==> config.mk <==
export PLATFORM = ihp-sg13g2
export DESIGN_NAME = inst_sequencer
export DESIGN_NICKNAME = d
export VERILOG_FILES = /design/src/rtl/inst_sequencer.sv
export SDC_FILE = /design/constraint.sdc
export NUM_CORES = 1
export LEC_CHECK = 0
export ABC_AREA = 0
export BUFFER_PORTS_ARGS = -buffer_cell sg13g2_buf_2
export CORE_AREA = 18 18 107 118
export CTS_BUF_LIST = sg13g2_buf_16
export CTS_CLUSTER_DIAMETER = 150
export CTS_CLUSTER_SIZE = 8
export DETAILED_ROUTE_END_ITERATION = 10
export DIE_AREA = 0 0 125 136
export PLACE_DENSITY_LB_ADDON = 0.2
export SLEW_MARGIN = 30
export SYNTH_ARGS = -nofsm -noshare
export SYNTH_HDL_FRONTEND = slang
export SYNTH_SLANG_ARGS = --single-unit
==> constraint.sdc <==
create_clock -name clk -period 2.4 [get_ports clk]
set_input_delay 0.48 -clock clk [delete_from_list [all_inputs] [get_ports clk]]
set_output_delay 0.48 -clock clk [all_outputs]
set_load 0.005 [all_outputs]
==> src/rtl/inst_sequencer.sv <==
`default_nettype none
// inst_sequencer: steps the attention core through QWR..DIV passes, one registered instruction word per cycle.
// Build option: define INST_SEQ_DIV_ACK_EN to end each divide wait on div_ack (with timeout) instead of a fixed count.
module inst_sequencer #(
    parameter int total_cycle     = 8,
    parameter int col             = 8,
    parameter int handshake_cycle = 10,
    parameter int gap_cycle       = 10
) (
    input  logic        clk,
    input  logic        reset,
    input  logic        start,
    input  logic        hold,
    input  logic        div_ack,
    output logic [18:0] inst,
    output logic        busy,
    output logic        done,
    output logic [3:0]  phase,
    output logic        div_timeout
);
    typedef enum logic [3:0] {
        S_IDLE  = 4'd0, S_QWR  = 4'd1, S_KWR = 4'd2, S_LOAD = 4'd3, S_EXEC = 4'd4,
        S_OFIFO = 4'd5, S_ACC  = 4'd6, S_DIV = 4'd7, S_WAIT = 4'd8, S_DONE = 4'd9
    } state_t;

    localparam logic [7:0] TC_LAST   = 8'(total_cycle - 1);
    localparam logic [7:0] COL_LAST  = 8'(col - 1);
    localparam logic [7:0] COL_N     = 8'(col);
    localparam logic [7:0] LOAD_LAST = 8'(col + 1);
    localparam logic [7:0] GAP_LAST  = 8'((gap_cycle > 0) ? gap_cycle - 1 : 0);
    localparam logic [7:0] HS_LAST   = 8'(handshake_cycle - 1);
    localparam logic [3:0] ROW_LAST  = 4'(total_cycle - 1);
    localparam bit         GAP_EN    = (gap_cycle > 0);

    state_t      state_q, state_d, pend_q, pend_d, wnext_q, wnext_d, w_nxt;
    logic [7:0]  cnt_q, cnt_d;
    logic [3:0]  row_q, row_d;
    logic        dwait_q, dwait_d, acked_q, acked_d, stall_q, stall_d;
    logic        spend_q, spend_d, tmo_q, tmo_d;
    logic [18:0] inst_q, w_inst_d;
    logic        busy_q, done_q;
    logic [3:0]  phase_q;
    logic        w_last, w_row_end, w_tmo_hit, w_ack_seen;

`ifdef INST_SEQ_DIV_ACK_EN
    assign w_row_end  = acked_q || (cnt_q == HS_LAST);
    assign w_tmo_hit  = (cnt_q == HS_LAST) && !acked_q && !div_ack;
    assign w_ack_seen = div_ack;
`else
    logic unused_div_ack;
    assign unused_div_ack = div_ack;
    assign w_row_end  = (cnt_q == HS_LAST);
    assign w_tmo_hit  = 1'b0;
    assign w_ack_seen = 1'b0;
`endif

    function automatic state_t after_phase(input state_t s);
        case (s)
            S_QWR:   after_phase = S_KWR;
            S_KWR:   after_phase = S_LOAD;
            S_LOAD:  after_phase = S_EXEC;
            S_EXEC:  after_phase = S_OFIFO;
            S_OFIFO: after_phase = S_ACC;
            S_ACC:   after_phase = S_DIV;
            S_DIV:   after_phase = S_DONE;
            default: after_phase = S_IDLE;
        endcase
    endfunction

    function automatic logic [18:0] decode(input state_t s, input logic [7:0] c,
                                           input logic [3:0] r, input logic dw);
        logic [18:0] w;
        w = '0;
        case (s)
            S_QWR:   begin w[4] = 1'b1; w[15:12] = c[3:0]; end
            S_KWR:   begin w[2] = 1'b1; w[15:12] = c[3:0]; end
            S_LOAD: begin
                w[6] = 1'b1;
                if (c >= 8'd1 && c <= COL_N) begin
                    w[3]     = 1'b1;
                    w[15:12] = 4'(c - 8'd1);
                end
            end
            S_EXEC:  begin w[7] = 1'b1; w[5] = 1'b1; w[15:12] = c[3:0]; end
            S_OFIFO: begin w[16] = 1'b1; w[0] = 1'b1; w[11:8] = c[3:0]; end
            S_ACC:   begin w[17] = 1'b1; w[1] = 1'b1; w[11:8] = c[3:0]; end
            S_DIV: begin
                w[18] = 1'b1;
                if (!dw) begin
                    w[1]    = 1'b1;
                    w[11:8] = r;
                end
            end
            default: w = '0;
        endcase
        return w;
    endfunction

    always_comb begin
        state_d = state_q;
        cnt_d   = cnt_q;
        row_d   = row_q;
        dwait_d = dwait_q;
        acked_d = acked_q;
        stall_d = stall_q;
        pend_d  = pend_q;
        wnext_d = wnext_q;
        spend_d = spend_q;
        tmo_d   = tmo_q;
        w_last  = 1'b0;
        w_nxt   = S_IDLE;

        if (stall_q) begin
            if (!hold) begin
                state_d = pend_q;
                stall_d = 1'b0;
                cnt_d   = '0;
                row_d   = '0;
                dwait_d = 1'b0;
                acked_d = 1'b0;
            end
        end else begin
            case (state_q)
                S_IDLE: begin
                    if (start || spend_q) begin
                        if (hold) begin
                            spend_d = 1'b1;
                        end else begin
                            state_d = S_QWR;
                            spend_d = 1'b0;
                            tmo_d   = 1'b0;
                            cnt_d   = '0;
                        end
                    end
                end
                S_QWR, S_EXEC, S_OFIFO, S_ACC: begin
                    w_last = (cnt_q == TC_LAST);
                    cnt_d  = cnt_q + 8'd1;
                end
                S_KWR:  begin w_last = (cnt_q == COL_LAST);  cnt_d = cnt_q + 8'd1; end
                S_LOAD: begin w_last = (cnt_q == LOAD_LAST); cnt_d = cnt_q + 8'd1; end
                S_WAIT: begin w_last = (cnt_q == GAP_LAST);  cnt_d = cnt_q + 8'd1; end
                S_DIV: begin
                    if (!dwait_q) begin
                        dwait_d = 1'b1;
                        cnt_d   = '0;
                        acked_d = 1'b0;
                    end else if (w_row_end) begin
                        if (w_tmo_hit) tmo_d = 1'b1;
                        if (row_q == ROW_LAST) begin
                            w_last = 1'b1;
                        end else begin
                            row_d   = row_q + 4'd1;
                            dwait_d = 1'b0;
                            cnt_d   = '0;
                        end
                    end else begin
                        cnt_d = cnt_q + 8'd1;
                        if (w_ack_seen) acked_d = 1'b1;
                    end
                end
                S_DONE: begin
                    state_d = S_IDLE;
                    cnt_d   = '0;
                end
                default: state_d = S_IDLE;
            endcase

            // Phase boundary: pick the successor, or park in a zero-inst stall while hold is high.
            if (w_last) begin
                if (state_q == S_WAIT) begin
                    w_nxt = wnext_q;
                end else if (GAP_EN && (state_q == S_LOAD || state_q == S_EXEC || state_q == S_ACC)) begin
                    w_nxt   = S_WAIT;
                    wnext_d = after_phase(state_q);
                end else begin
                    w_nxt = after_phase(state_q);
                end
                if (hold) begin
                    stall_d = 1'b1;
                    pend_d  = w_nxt;
                end else begin
                    state_d = w_nxt;
                    cnt_d   = '0;
                    row_d   = '0;
                    dwait_d = 1'b0;
                    acked_d = 1'b0;
                end
            end
        end
    end

    assign w_inst_d = stall_d ? 19'd0 : decode(state_d, cnt_d, row_d, dwait_d);

    always_ff @(posedge clk or negedge reset) begin
        if (!reset) begin
            state_q <= S_IDLE;
            pend_q  <= S_IDLE;
            wnext_q <= S_IDLE;
            cnt_q   <= '0;
            row_q   <= '0;
            dwait_q <= 1'b0;
            acked_q <= 1'b0;
            stall_q <= 1'b0;
            spend_q <= 1'b0;
            tmo_q   <= 1'b0;
            inst_q  <= '0;
            busy_q  <= 1'b0;
            done_q  <= 1'b0;
            phase_q <= '0;
        end else begin
            state_q <= state_d;
            pend_q  <= pend_d;
            wnext_q <= wnext_d;
            cnt_q   <= cnt_d;
            row_q   <= row_d;
            dwait_q <= dwait_d;
            acked_q <= acked_d;
            stall_q <= stall_d;
            spend_q <= spend_d;
            tmo_q   <= tmo_d;
            inst_q  <= w_inst_d;
            busy_q  <= (state_d != S_IDLE);
            done_q  <= (state_d == S_DONE) && !stall_d;
            phase_q <= state_d;
        end
    end

    assign inst        = inst_q;
    assign busy        = busy_q;
    assign done        = done_q;
    assign phase       = phase_q;
    assign div_timeout = tmo_q;
endmodule
`default_nettype wire

## Yosys cells after proc, flatten, opt, wreduce, memory -nomap -nowiden

Index checks and enable logic that the tools add are counted.

- $add $sub $neg: 3
- Magnitude comparators: 2
- Equality and inequality tests: 20
- Mux-type cells: 58
- Bitwise gates (word level): 2
- Reduce and logical (&&, ||, !) cells: 17

Operator list:

| kind | number |
|---|---|
| 2-to-1 mux 4 bit | 18 |
| 2-to-1 mux 8 bit | 8 |
| == test 4 x 3 -> 1 bit, second input constant | 9 |
| one-hot mux 8 bit (4 select lines) | 1 |
| one-hot mux 4 bit (7 select lines) | 1 |
| 2-to-1 mux 1 bit | 24 |
| one-hot mux 4 bit (2 select lines) | 3 |
| 2-to-1 mux 19 bit | 1 |
| == test 4 x 2 -> 1 bit, second input constant | 4 |
| == test 4 bit, second input constant | 3 |
| adder 8 x 1 -> 8 bit, second input constant | 1 |
| == test 4 x 1 -> 1 bit, second input constant | 2 |
| == test 8 x 3 -> 1 bit, second input constant | 1 |
| == test 8 x 4 -> 1 bit, second input constant | 1 |
| >= comparator 8 x 1 -> 1 bit, second input constant | 1 |
| <= comparator 8 x 4 -> 1 bit, second input constant | 1 |
| OR reduction 8 bit | 1 |
| OR reduction 7 bit | 1 |
| AND reduction 3 bit | 2 |
| OR reduction 5 bit | 1 |
| adder 4 x 1 -> 4 bit, second input constant | 1 |
| logical NOT 4 bit | 1 |
| AND reduction 4 bit | 1 |
| nonzero test 4 bit | 1 |
| other kinds (9) | 14 |

- Flip-flop bits (word level): 48
- Input port bits: 5
- Output and inout bits: 26

## Longest topological paths before layout

Gate-level depths: netlist (run 1).

- Depth after elaboration: 13
- Depth in mapped cells: 12
- Mapped depth without buffers: 10

## Worst setup path before layout (run 1)

No wires, ideal clock.

- Kind: input to register
- Start: input port hold
- End: register inst_q[14], in the netlist inst[14]
- Data arrival time: 1702 ps
- Required time: 2284 ps
- Slack: 582 ps
- Cell stages on the path: 9
- Path buffers: 2
- Cell sequence: buf_1 nor2_1 a221oi_1 a221oi_1 buf_4 or3_1 or2_1 nor4_1 or3_1

RTL lines:

| what | RTL line | text |
|---|---|---|
| start: declaration | 13 | `input logic hold,` |
| 2-to-1 mux 4 bit | 126 | `if (hold) begin` |
| 2-to-1 mux 4 bit | 125 | `if (start \|\| spend_q) begin` |
| one-hot mux 4 bit (2 select lines) | 123 | `case (state_q)` |
| 2-to-1 mux 4 bit | 179 | `if (hold) begin` |
| 2-to-1 mux 4 bit | 170 | `if (w_last) begin` |
| 2-to-1 mux 4 bit (*) | 113 | `if (stall_q) begin` |
| named net state_d[3] | 35 | `state_t state_q, state_d, pend_q, pend_d, wnext_q, wnext_d, w_nxt;` |
| == test 4 x 3 -> 1 bit (tied with other cells) | 74 | `case (s)` |
| OR reduction 3 bit (no source line) | - |  |
| one-hot mux 4 bit (2 select lines) (*) | 74 |  |
| 2-to-1 mux 19 bit (*) | 193 | `assign w_inst_d = stall_d ? 19'd0 : decode(state_d, cnt_d, row_d, dwait_d);` |
| named net w_inst_d[14] | 40 | `logic [18:0] inst_q, w_inst_d;` |
| end signal: assignment | 222 | `inst_q <= w_inst_d;` |
| end: declaration | 40 |  |

Mark *: on every way through the listed nets, which the timed path passes. The rest lies on a longest branch.
A chain may end at the register's enable or synchronous reset.

==> flow_summary.toml, run 1 <==
[run_status]
status = "finished, final reports clean"

[logic_synthesis]
synth.top_cell.area_share_pct = 45.7
netlist_area_sq_um = 4930
ys_seq_area_share_pct = 45.7
synth_commonest_cells = "dfrbpq_1 (46), o21ai_1 (34), nor2_1 (32)"
yosysWarningCount = 1
synth_seq_cells = 46
syn_nets = 336
avgSynthCellArea_sq_um = 14.9
ys_types = 34
ys_top_cells_by_area = "dfrbpq_1 (46%), o21ai_1 (6.3%), a21oi_1 (4.8%)"
synth_top_flop_cell = "dfrbpq_1"
yosysMostFrequentCell = "dfrbpq_1"
yosys.area.top_type = "dfrbpq_1"
synthCells = 331

[setup_path]
crit_buf_inv = 1
cpPeakStageDelay_ns = 0.25
worstSetupPathType = "flip-flop to flip-flop"
slowest_stage = "dfrbpq_1"
worstPathCellList = "nor2b_1, nand3_1, nor4_2, o21ai_1, mux2_1, inv_1, or3_1, nor4_1, a21oi_1, o21ai_1"
cp_data_required_time_ns = 2.43
path_common_cell = "o21ai_1"
ff2ff_setup_slack_ns = 0.24
end_kind = "flip-flop"
r2r-end = "inst[13]$_DFF_PN0_"
start_kind = "flip-flop"
path_delay_family = "simple AND/OR/NAND/NOR gates"
r2r_cells = 10
crit_fanout = 6
crit_arrival_ns = 2.19
r2r_start = "phase[2]$_DFF_PN0_"

[final_layout]
n_antenna_cell = 0
nFillCells = 450
fin_util_pct = 65.3
layout.cells.non_filler = 384
syn_to_final_growth_pct = 14.9
drive_gt1_share_pct = 11.5
nets = 389

[cts]
htree_levels = 3
clock_latency_ns = 0.17
cts_tree = "built"
clkTransAtPathRegs_ns = 0.02
postCtsSetupBuffers = 0
clockBufferDepth = 2
cts_hold_buf = 0
cts_sinks = 46
cts_root_buf = "buf_16"
ctsResizeCount = 0
cts_buffers = 9

[global_routing]
grt.overflow.total = 0
grt_first_pass_wirelength_um = 15200
antenna_found_initial = 0
grt_pass1_vias = 2444
grt_max_degree = 9
grt_usage_pct = 8.11

[power_and_ir_drop]
ir_drop_v = 0.00596
p_leak_nw = 218
totalPowerFinal_w = 0.00309
cellPowerDensity_nw_per_um2 = 546

[placed_design]
portBuffers = 28
place_inst = 373
gp_congestion = 0.486
dpl.hpwl_um = 7300

[drt]
drc = 0
post_drt_wl_per_cell_um = 24.9
totalWireLength_um = 9550
initialDrtViolationCount = 197
vias_per_cell = 6.61
vias = 2539
ant_nets = 0
firstDrtPassIters = 4

[timing]
grt_setup_unrepaired = "false"
hold_violations = 0
period_minus_slack_ns = 2.16
setup_viol = 0
drv_slew = 0
max_slew.worst_pin.slew_ns = 0.394
maxSlewHeadroom_pct = 84.3
skew_ns = 0.00664
fin_tns_setup_ns = 0
drv_fanout = 0
clock.fmax_ghz = 0.463
period_share_pct = 90.1

[floorplanning]
n_tap_cell = 0
num_rows = 26
die_h_um = 136
initial_utilization_pct = 56.8
die-area_sq_um = 17000
ios = 31
coreArea_sq_um = 8680
die_width_um = 125

[hold_path]
hold_path_end = "wnext_q[3]$_DFFE_PN0P_"
hold_path.startpoint = "wnext_q[3]$_DFFE_PN0P_"
hp-class = "flip-flop to flip-flop"
whs_path_depth = 1

[job]
cap_viol_max_count = 0
per-layer routing:
layer | GRT usage [%] | routed length, um | up-vias
Metal1 | - | - | 1303
Metal2 | 22.7 | 5220 | 1159
Metal3 | 11.4 | 3890 | 77
Metal4 | 0 | 438 | 0
Metal5 | 0 | 0 | -
cells in the final DEF, fill, tap and decap left out:
cell type and n:
and3_1 3, a221oi_1 4, nor4_2 2, nand3_1 16
o21ai_1 34, or2_1 6, nand4_1 5, nor3_1 14
a21o_1 7, inv_1 26, mux2_1 7, xor2_1 2
dfrbpq_1 46, tielo 1, nand2b_1 8, a22oi_1 11
buf_2 28, and4_1 1, nor2_2 1, nand3b_1 1
buf_16 9, nor2b_1 7, or3_1 3, a21o_2 2
xnor2_1 1, or4_1 3, nor2_1 32, nand2_1 24
a21oi_1 26, nor4_1 10, nor3_2 2, and2_1 12
buf_1 30
through the flow:
stage / setup WS [ns] / area (sq um) / hold slack, ns
global placement: 0.346 / 5250 / 0.271
CTS: 0.288 / 5670 / 0.288
finish: 0.239 / 5670 / 0.284
detailed placement: 0.295 / 5250 / 0.278
floorplan: 0.582 / 4930 / 0.257
global route: 0.0665 / 5670 / 0.302
worst max path at each step:
| stage | slack, ns | end | cells after the start | start |
|---|---|---|---|---|
| floorplan | 0.58 | inst[14]$_DFF_PN0_ | 9 | hold |
| CTS | 0.29 | inst[13]$_DFF_PN0_ | 11 | phase[1]$_DFF_PN0_ |
| global route | 0.07 | inst[13]$_DFF_PN0_ | 11 | phase[1]$_DFF_PN0_ |
| detailed placement | 0.30 | inst[13]$_DFF_PN0_ | 11 | phase[1]$_DFF_PN0_ |
| finish | 0.24 | inst[13]$_DFF_PN0_ | 10 | phase[2]$_DFF_PN0_ |
| global placement | 0.35 | inst[14]$_DFF_PN0_ | 10 | phase[1]$_DFF_PN0_ |
layout make-up:
cell class / instances / area, sq um / share of cell area (%)
clock buffer: 9 / 408 / 7.20
tie: 1 / 7.26 / 0.128
clock inverter: 2 / 10.9 / 0.192
inverter: 24 / 131 / 2.30
timing repair buffer: 58 / 472 / 8.32
sequential: 46 / 2250 / 39.8
multi-input combinational: 244 / 2390 / 42.1
logic make-up after synthesis:
family / synth area share [%]
compound gates: 17.0
xor+xnor: 0.883
buf+inv: 5.81
flops: 45.7
mux: 2.57
other cells: 0.147
simple gates: 27.9
worst register-to-register path, stage by stage, from the launching register on:
cell,delay (ns)
dfrbpq_1,0.25
nor2b_1,0.20
nand3_1,0.25
nor4_2,0.21
o21ai_1,0.12
mux2_1,0.24
inv_1,0.11
or3_1,0.21
nor4_1,0.21
a21oi_1,0.12
o21ai_1,0.11
registers in the layout, summed over array words and instances (netlist names):
| name | count |
|---|---|
| busy | 1 |
| cnt_q | 8 |
| done | 1 |
| dwait_q | 1 |
| inst | 17 |
| pend_q | 4 |
| phase | 4 |
| row_q | 4 |
| spend_q | 1 |
| stall_q | 1 |
| wnext_q | 4 |
report_power, final:
part,switching [W],total (W),internal [W]
logic,0.000604,0.000980,0.000377
clock network,0.000224,0.000770,0.000546
registers,0.0000825,0.00134,0.00126
(Power assumes the default switching activity.)
==> run 2, diff against run 1 <==
--- a/config.mk
+++ b/config.mk
@@ -7,13 +7,14 @@
 export LEC_CHECK = 0
 export ABC_AREA = 0
 export BUFFER_PORTS_ARGS = -buffer_cell sg13g2_buf_2
-export CORE_AREA = 18 18 107 118
+export CORE_AREA = 18 18 114 127
 export CTS_BUF_LIST = sg13g2_buf_16
 export CTS_CLUSTER_DIAMETER = 150
 export CTS_CLUSTER_SIZE = 8
 export DETAILED_ROUTE_END_ITERATION = 10
-export DIE_AREA = 0 0 125 136
-export PLACE_DENSITY_LB_ADDON = 0.2
+export DIE_AREA = 0 0 132 145
+export GPL_ROUTABILITY_DRIVEN = 1
+export PLACE_DENSITY = 0.78
 export SLEW_MARGIN = 30
 export SYNTH_ARGS = -nofsm -noshare
 export SYNTH_HDL_FRONTEND = slang
==> run 2 against run 1 <==
Effect of this change: final cell count down 0.26%; clock power rose by 1%; setup slack got worse by 0.013 ns; worst hold slack lost 0.012 ns; critical path depth is 1 higher; clock-buffer cell count stayed put; flip-flop and latch count unchanged; combinational power is essentially flat.
==> flow_summary.toml, run 2 (synthesis results as in run 1) <==
[final_layout]
nets = 388
largest_register_ffs = 17
fin_area_sq_um = 5660
mostFrequentLayoutCells = "dfrbpq_1 (46), o21ai_1 (34), nor2_1 (32)"
n_antenna_cell = 0
regArea_sq_um = 2250
nFillCells = 558
multi_input_area_sq_um = 2390
layout_commonest_cell = "dfrbpq_1"
syn_to_final_growth_pct = 14.8
fin_util_pct = 56.0
drive_gt1_share_pct = 11.7

[timing]
drv_slew = 0
hold_violations = 0
setup_viol = 0
period_minus_slack_ns = 2.17
skew_ns = 0.00355
clock.fmax_ghz = 0.460
drv_fanout = 0
grt_setup_unrepaired = "false"
fin_tns_setup_ns = 0
max_slew.worst_pin.slew_ns = 0.483
maxSlewHeadroom_pct = 80.8
timing.final.ws_setup_ns = 0.226
period_share_pct = 90.6

[cts]
clock_latency_ns = 0.16
cts_sinks = 46
clockBufferDepth = 2
cts_hold_buf = 0
clkTransAtPathRegs_ns = 0.02
htree_levels = 3
cts_tree = "built"
ctsResizeCount = 0
postCtsSetupBuffers = 0
cts_root_buf = "buf_16"
cts_buffers = 9

[job]
cap_viol_max_count = 0

[setup_path]
cp_data_required_time_ns = 2.45
end_kind = "flip-flop"
start_kind = "flip-flop"
crit_arrival_ns = 2.22
worstSetupPathType = "flip-flop to flip-flop"
crit_fanout = 8

[hold_path]
hp-class = "flip-flop to flip-flop"

[placed_design]
portBuffers = 28
gp_congestion = 0.480
dpl.hpwl_um = 7290
placed_area_sq_um = 5240
preCtsSetupSlack_ns = 0.253

[power_and_ir_drop]
ir_drop_v = 0.00334
p_switching_w = 0.000916
share_comb_of_total_power_pct = 31.6
seqPwrFrac_pct = 43.3
p_leak_nw = 310
power_frac_clock_pct = 25.1
power_switching_share_pct = 29.6
p_int_w = 0.00218
cellPowerDensity_nw_per_um2 = 547

[global_routing]
metal2_usage_pct = 20.0
grt_max_degree = 9
grt_use_metal4_pct = 0.538
grt_first_pass_wirelength_um = 15700
antenna_found_initial = 0
metal3_usage_pct = 9.69
grt_usage_pct = 7.21
grt_pass1_vias = 2510
grt.overflow.total = 0
busiest_layer = "Metal2"

[drt]
post_drt_wl_per_cell_um = 25.4
firstDrtPassIters = 4
vias_per_cell = 6.66
drc = 0
vias = 2551
ant_nets = 0
initialDrtViolationCount = 274
totalWireLength_um = 9730

[floorplanning]
coreArea_sq_um = 10100
die_width_um = 132
initial_utilization_pct = 48.8
n_tap_cell = 0
die-area_sq_um = 19100
num_rows = 28
ios = 31
die_h_um = 145

[run_status]
status = "finished, final reports clean"
[run 2: cell count changes in the layout (fill, tap and decap cells not counted), sizes merged]
cell and change:
buf -1
[run 2: final timing paths]
path,start,endpoint,slack (ns),cells after the start
hold / removal,wnext_q[3]$_DFFE_PN0P_,wnext_q[3]$_DFFE_PN0P_,0.27,1
setup / recovery,phase[1]$_DFF_PN0_,inst[14]$_DFF_PN0_,0.23,11
setup reg to reg,phase[1]$_DFF_PN0_,inst[14]$_DFF_PN0_,0.23,11
hold reg to reg,wnext_q[3]$_DFFE_PN0P_,wnext_q[3]$_DFFE_PN0P_,0.27,1
min in group asynchronous,reset,inst[15]$_DFF_PN0_,0.56,1
max in group asynchronous,reset,pend_q[1]$_DFFE_PN0P_,1.30,3
[run 2: cell type report]
type | count | area share (%)
repair buffers | 57 | 8.23
tie cells | 1 | 0.128
flip-flops and latches | 46 | 39.8
inverters | 24 | 2.31
multi-input cells | 244 | 42.1
clock inverters | 2 | 0.192
clock buffers | 9 | 7.21
[run 2: metal layers]
metal,routed length [um],vias up,share of wire (%)
Metal1,-,1299,-
Metal2,5500,1186,57
Metal3,3780,66,39
Metal4,443,0,4.6
Metal5,0,-,0
[run 2: power groups by stage]
stage / logic (W) / registers [W] / clock network, W
floorplan: 0.000723 / 0.00132 / 0
CTS: 0.000971 / 0.00134 / 0.000787
finish: 0.000980 / 0.00134 / 0.000778
detailed placement: 0.000955 / 0.00135 / 0
global placement: 0.000936 / 0.00134 / 0
global route: 0.00109 / 0.00135 / 0.000815
[run 2: through the flow]
step	total power (W)	hold slack [ns]	instances
6_report	0.00310	0.272	383
3_5_place_dp	0.00230	0.271	372
3_3_place_gp	0.00228	0.267	372
4_1_cts	0.00310	0.276	383
2_1_floorplan	0.00205	0.257	331
5_1_grt	0.00326	0.295	383
[run 2: critical path, cell delays in order (launching register included)]
cell and delay [ns]:
dfrbpq_1 0.25, buf_2 0.16, and2_1 0.14, nand3_1 0.22, o21ai_1 0.15, a221oi_1 0.12, buf_1 0.17, o21ai_1 0.12
nand4_1 0.26, xnor2_1 0.18, nor4_1 0.17, or3_1 0.11
==> run 3, diff against run 2 <==
--- a/config.mk
+++ b/config.mk
@@ -6,15 +6,18 @@
 export NUM_CORES = 1
 export LEC_CHECK = 0
 export ABC_AREA = 0
+export ABC_CLOCK_PERIOD_IN_PS = 2400
 export BUFFER_PORTS_ARGS = -buffer_cell sg13g2_buf_2
-export CORE_AREA = 18 18 114 127
+export CELL_PAD_IN_SITES_DETAIL_PLACEMENT = 0
+export CELL_PAD_IN_SITES_GLOBAL_PLACEMENT = 2
+export CORE_AREA = 18 18 128 142
 export CTS_BUF_LIST = sg13g2_buf_16
 export CTS_CLUSTER_DIAMETER = 150
 export CTS_CLUSTER_SIZE = 8
 export DETAILED_ROUTE_END_ITERATION = 10
-export DIE_AREA = 0 0 132 145
+export DIE_AREA = 0 0 146 160
 export GPL_ROUTABILITY_DRIVEN = 1
-export PLACE_DENSITY = 0.78
+export PLACE_DENSITY = 0.87
 export SLEW_MARGIN = 30
 export SYNTH_ARGS = -nofsm -noshare
 export SYNTH_HDL_FRONTEND = slang
==> run 3 against run 2 <==
Effect of this change: total power increased by 0.90%; sequential share of layout area decreased by 0.064 points; maximum frequency increased by 1.9%; sequential power about the same; via count decreased by 2.6%; clock power increased by 1%; non-clock buffer count increased by 1; die area increased by 22%; largest cell class unchanged.
==> flow_summary.toml, run 3 (synthesis results as in run 1) <==
[cts]
cts_sinks = 46
htree_levels = 3
cts_tree = "built"
cts_root_buf = "buf_16"
ctsResizeCount = 0
clockBufferDepth = 2
cts_buffers = 9
clkTransAtPathRegs_ns = 0.02
clock_latency_ns = 0.16
cts_hold_buf = 0
postCtsSetupBuffers = 0

[drt]
initialDrtViolationCount = 256
post_drt_wl_per_cell_um = 27.1
vias = 2484
vias_per_cell = 6.47
ant_nets = 0
drc = 0
firstDrtPassIters = 5
totalWireLength_um = 10400

[setup_path]
worstSetupPathType = "flip-flop to flip-flop"
end_kind = "flip-flop"
crit_arrival_ns = 2.18
crit_fanout = 8
start_kind = "flip-flop"
cp_data_required_time_ns = 2.44

[global_routing]
grt_max_degree = 9
grt_pass1_vias = 2553
grt.overflow.total = 0
antenna_found_initial = 0
grt_usage_pct = 6.39
grt_first_pass_wirelength_um = 17000

[floorplanning]
initial_utilization_pct = 37.3
die_h_um = 160
die_width_um = 146
coreArea_sq_um = 13200
die-area_sq_um = 23400
num_rows = 32
ios = 31
n_tap_cell = 0

[timing]
max_slew.worst_pin.slew_ns = 0.413
drv_fanout = 0
grt_setup_unrepaired = "false"
maxSlewHeadroom_pct = 83.5
fin_tns_setup_ns = 0
skew_ns = 0.00324
clock.fmax_ghz = 0.469
hold_violations = 0
drv_slew = 0
period_share_pct = 88.9
setup_viol = 0
period_minus_slack_ns = 2.13

[final_layout]
layout_commonest_cell = "dfrbpq_1"
largest_register_ffs = 17
syn_to_final_growth_pct = 15.0
fin_area_sq_um = 5670
nets = 389
fin_util_pct = 42.8
n_antenna_cell = 0
drive_gt1_share_pct = 12.0
mostFrequentLayoutCells = "dfrbpq_1 (46), o21ai_1 (34), nor2_1 (32)"

[power_and_ir_drop]
p_leak_nw = 500
cellPowerDensity_nw_per_um2 = 551
totalPowerFinal_w = 0.00313
ir_drop_v = 0.00414

[placed_design]
gp_congestion = 0.456
placed_area_sq_um = 5250
portBuffers = 28
dpl.hpwl_um = 8070

[run_status]
status = "finished, final reports clean"

[hold_path]
hp-class = "flip-flop to flip-flop"

[job]
cap_viol_max_count = 0
run 3: changes by cell type in the layout (fill, tap and decap cells not counted), sizes merged:
cell / previous run / this run
buf: 66 / 67
run 3: power by group:
part	total, W	switching (W)	internal, W
Sequential	0.00134	0.0000773	0.00126
Clock	0.000788	0.000241	0.000547
Combinational	0.00100	0.000617	0.000384
Total	0.00313	0.000935	0.00219
run 3: routing by layer:
| metal | vias to the layer above | wire (um) | track usage, % |
|---|---|---|---|
| Metal1 | 1296 | - | - |
| Metal2 | 1128 | 5910 | 18.1 |
| Metal3 | 60 | 4190 | 8.65 |
| Metal4 | 0 | 300 | 0 |
| Metal5 | - | 0 | 0 |
run 3: path summary, 6_finish.rpt:
kind | from | slack, ns | end | cells past startpoint
max in group asynchronous | reset | 1.28 | inst[10]$_DFF_PN0_ | 3
min | spend_q$_DFFE_PN0P_ | 0.28 | spend_q$_DFFE_PN0P_ | 2
max reg2reg | phase[2]$_DFF_PN0_ | 0.27 | inst[14]$_DFF_PN0_ | 10
max | phase[2]$_DFF_PN0_ | 0.27 | inst[14]$_DFF_PN0_ | 10
min in group asynchronous | reset | 0.60 | cnt_q[5]$_DFF_PN0_ | 1
min reg2reg | spend_q$_DFFE_PN0P_ | 0.28 | spend_q$_DFFE_PN0P_ | 2
run 3: final cells by class:
cell class / instances / area, sq um
clock buffer: 9 / 408
multi-input combinational: 244 / 2390
inverter: 24 / 131
tie: 1 / 7.26
clock inverter: 2 / 10.9
fill: 827 / 7570
timing repair buffer: 58 / 475
sequential: 46 / 2250
run 3: worst max-delay path, stage by stage, from the launching register on:
cell and delay, ns:
dfrbpq_1 0.23, buf_2 0.15, nor4_1 0.38, a21o_2 0.22, nor2_2 0.10, a21oi_1 0.12
o21ai_1 0.10, or4_1 0.27, or2_1 0.15, nor4_1 0.15, or3_1 0.12
run 3: through the flow:
stage / instances / hold WS [ns] / worst slack, ns
after detailed placement: 373 / 0.274 / 0.283
after global routing: 384 / 0.291 / 0.0446
after CTS: 384 / 0.280 / 0.260
final: 384 / 0.284 / 0.266
after global placement: 373 / 0.269 / 0.298
after floorplan: 331 / 0.257 / 0.582
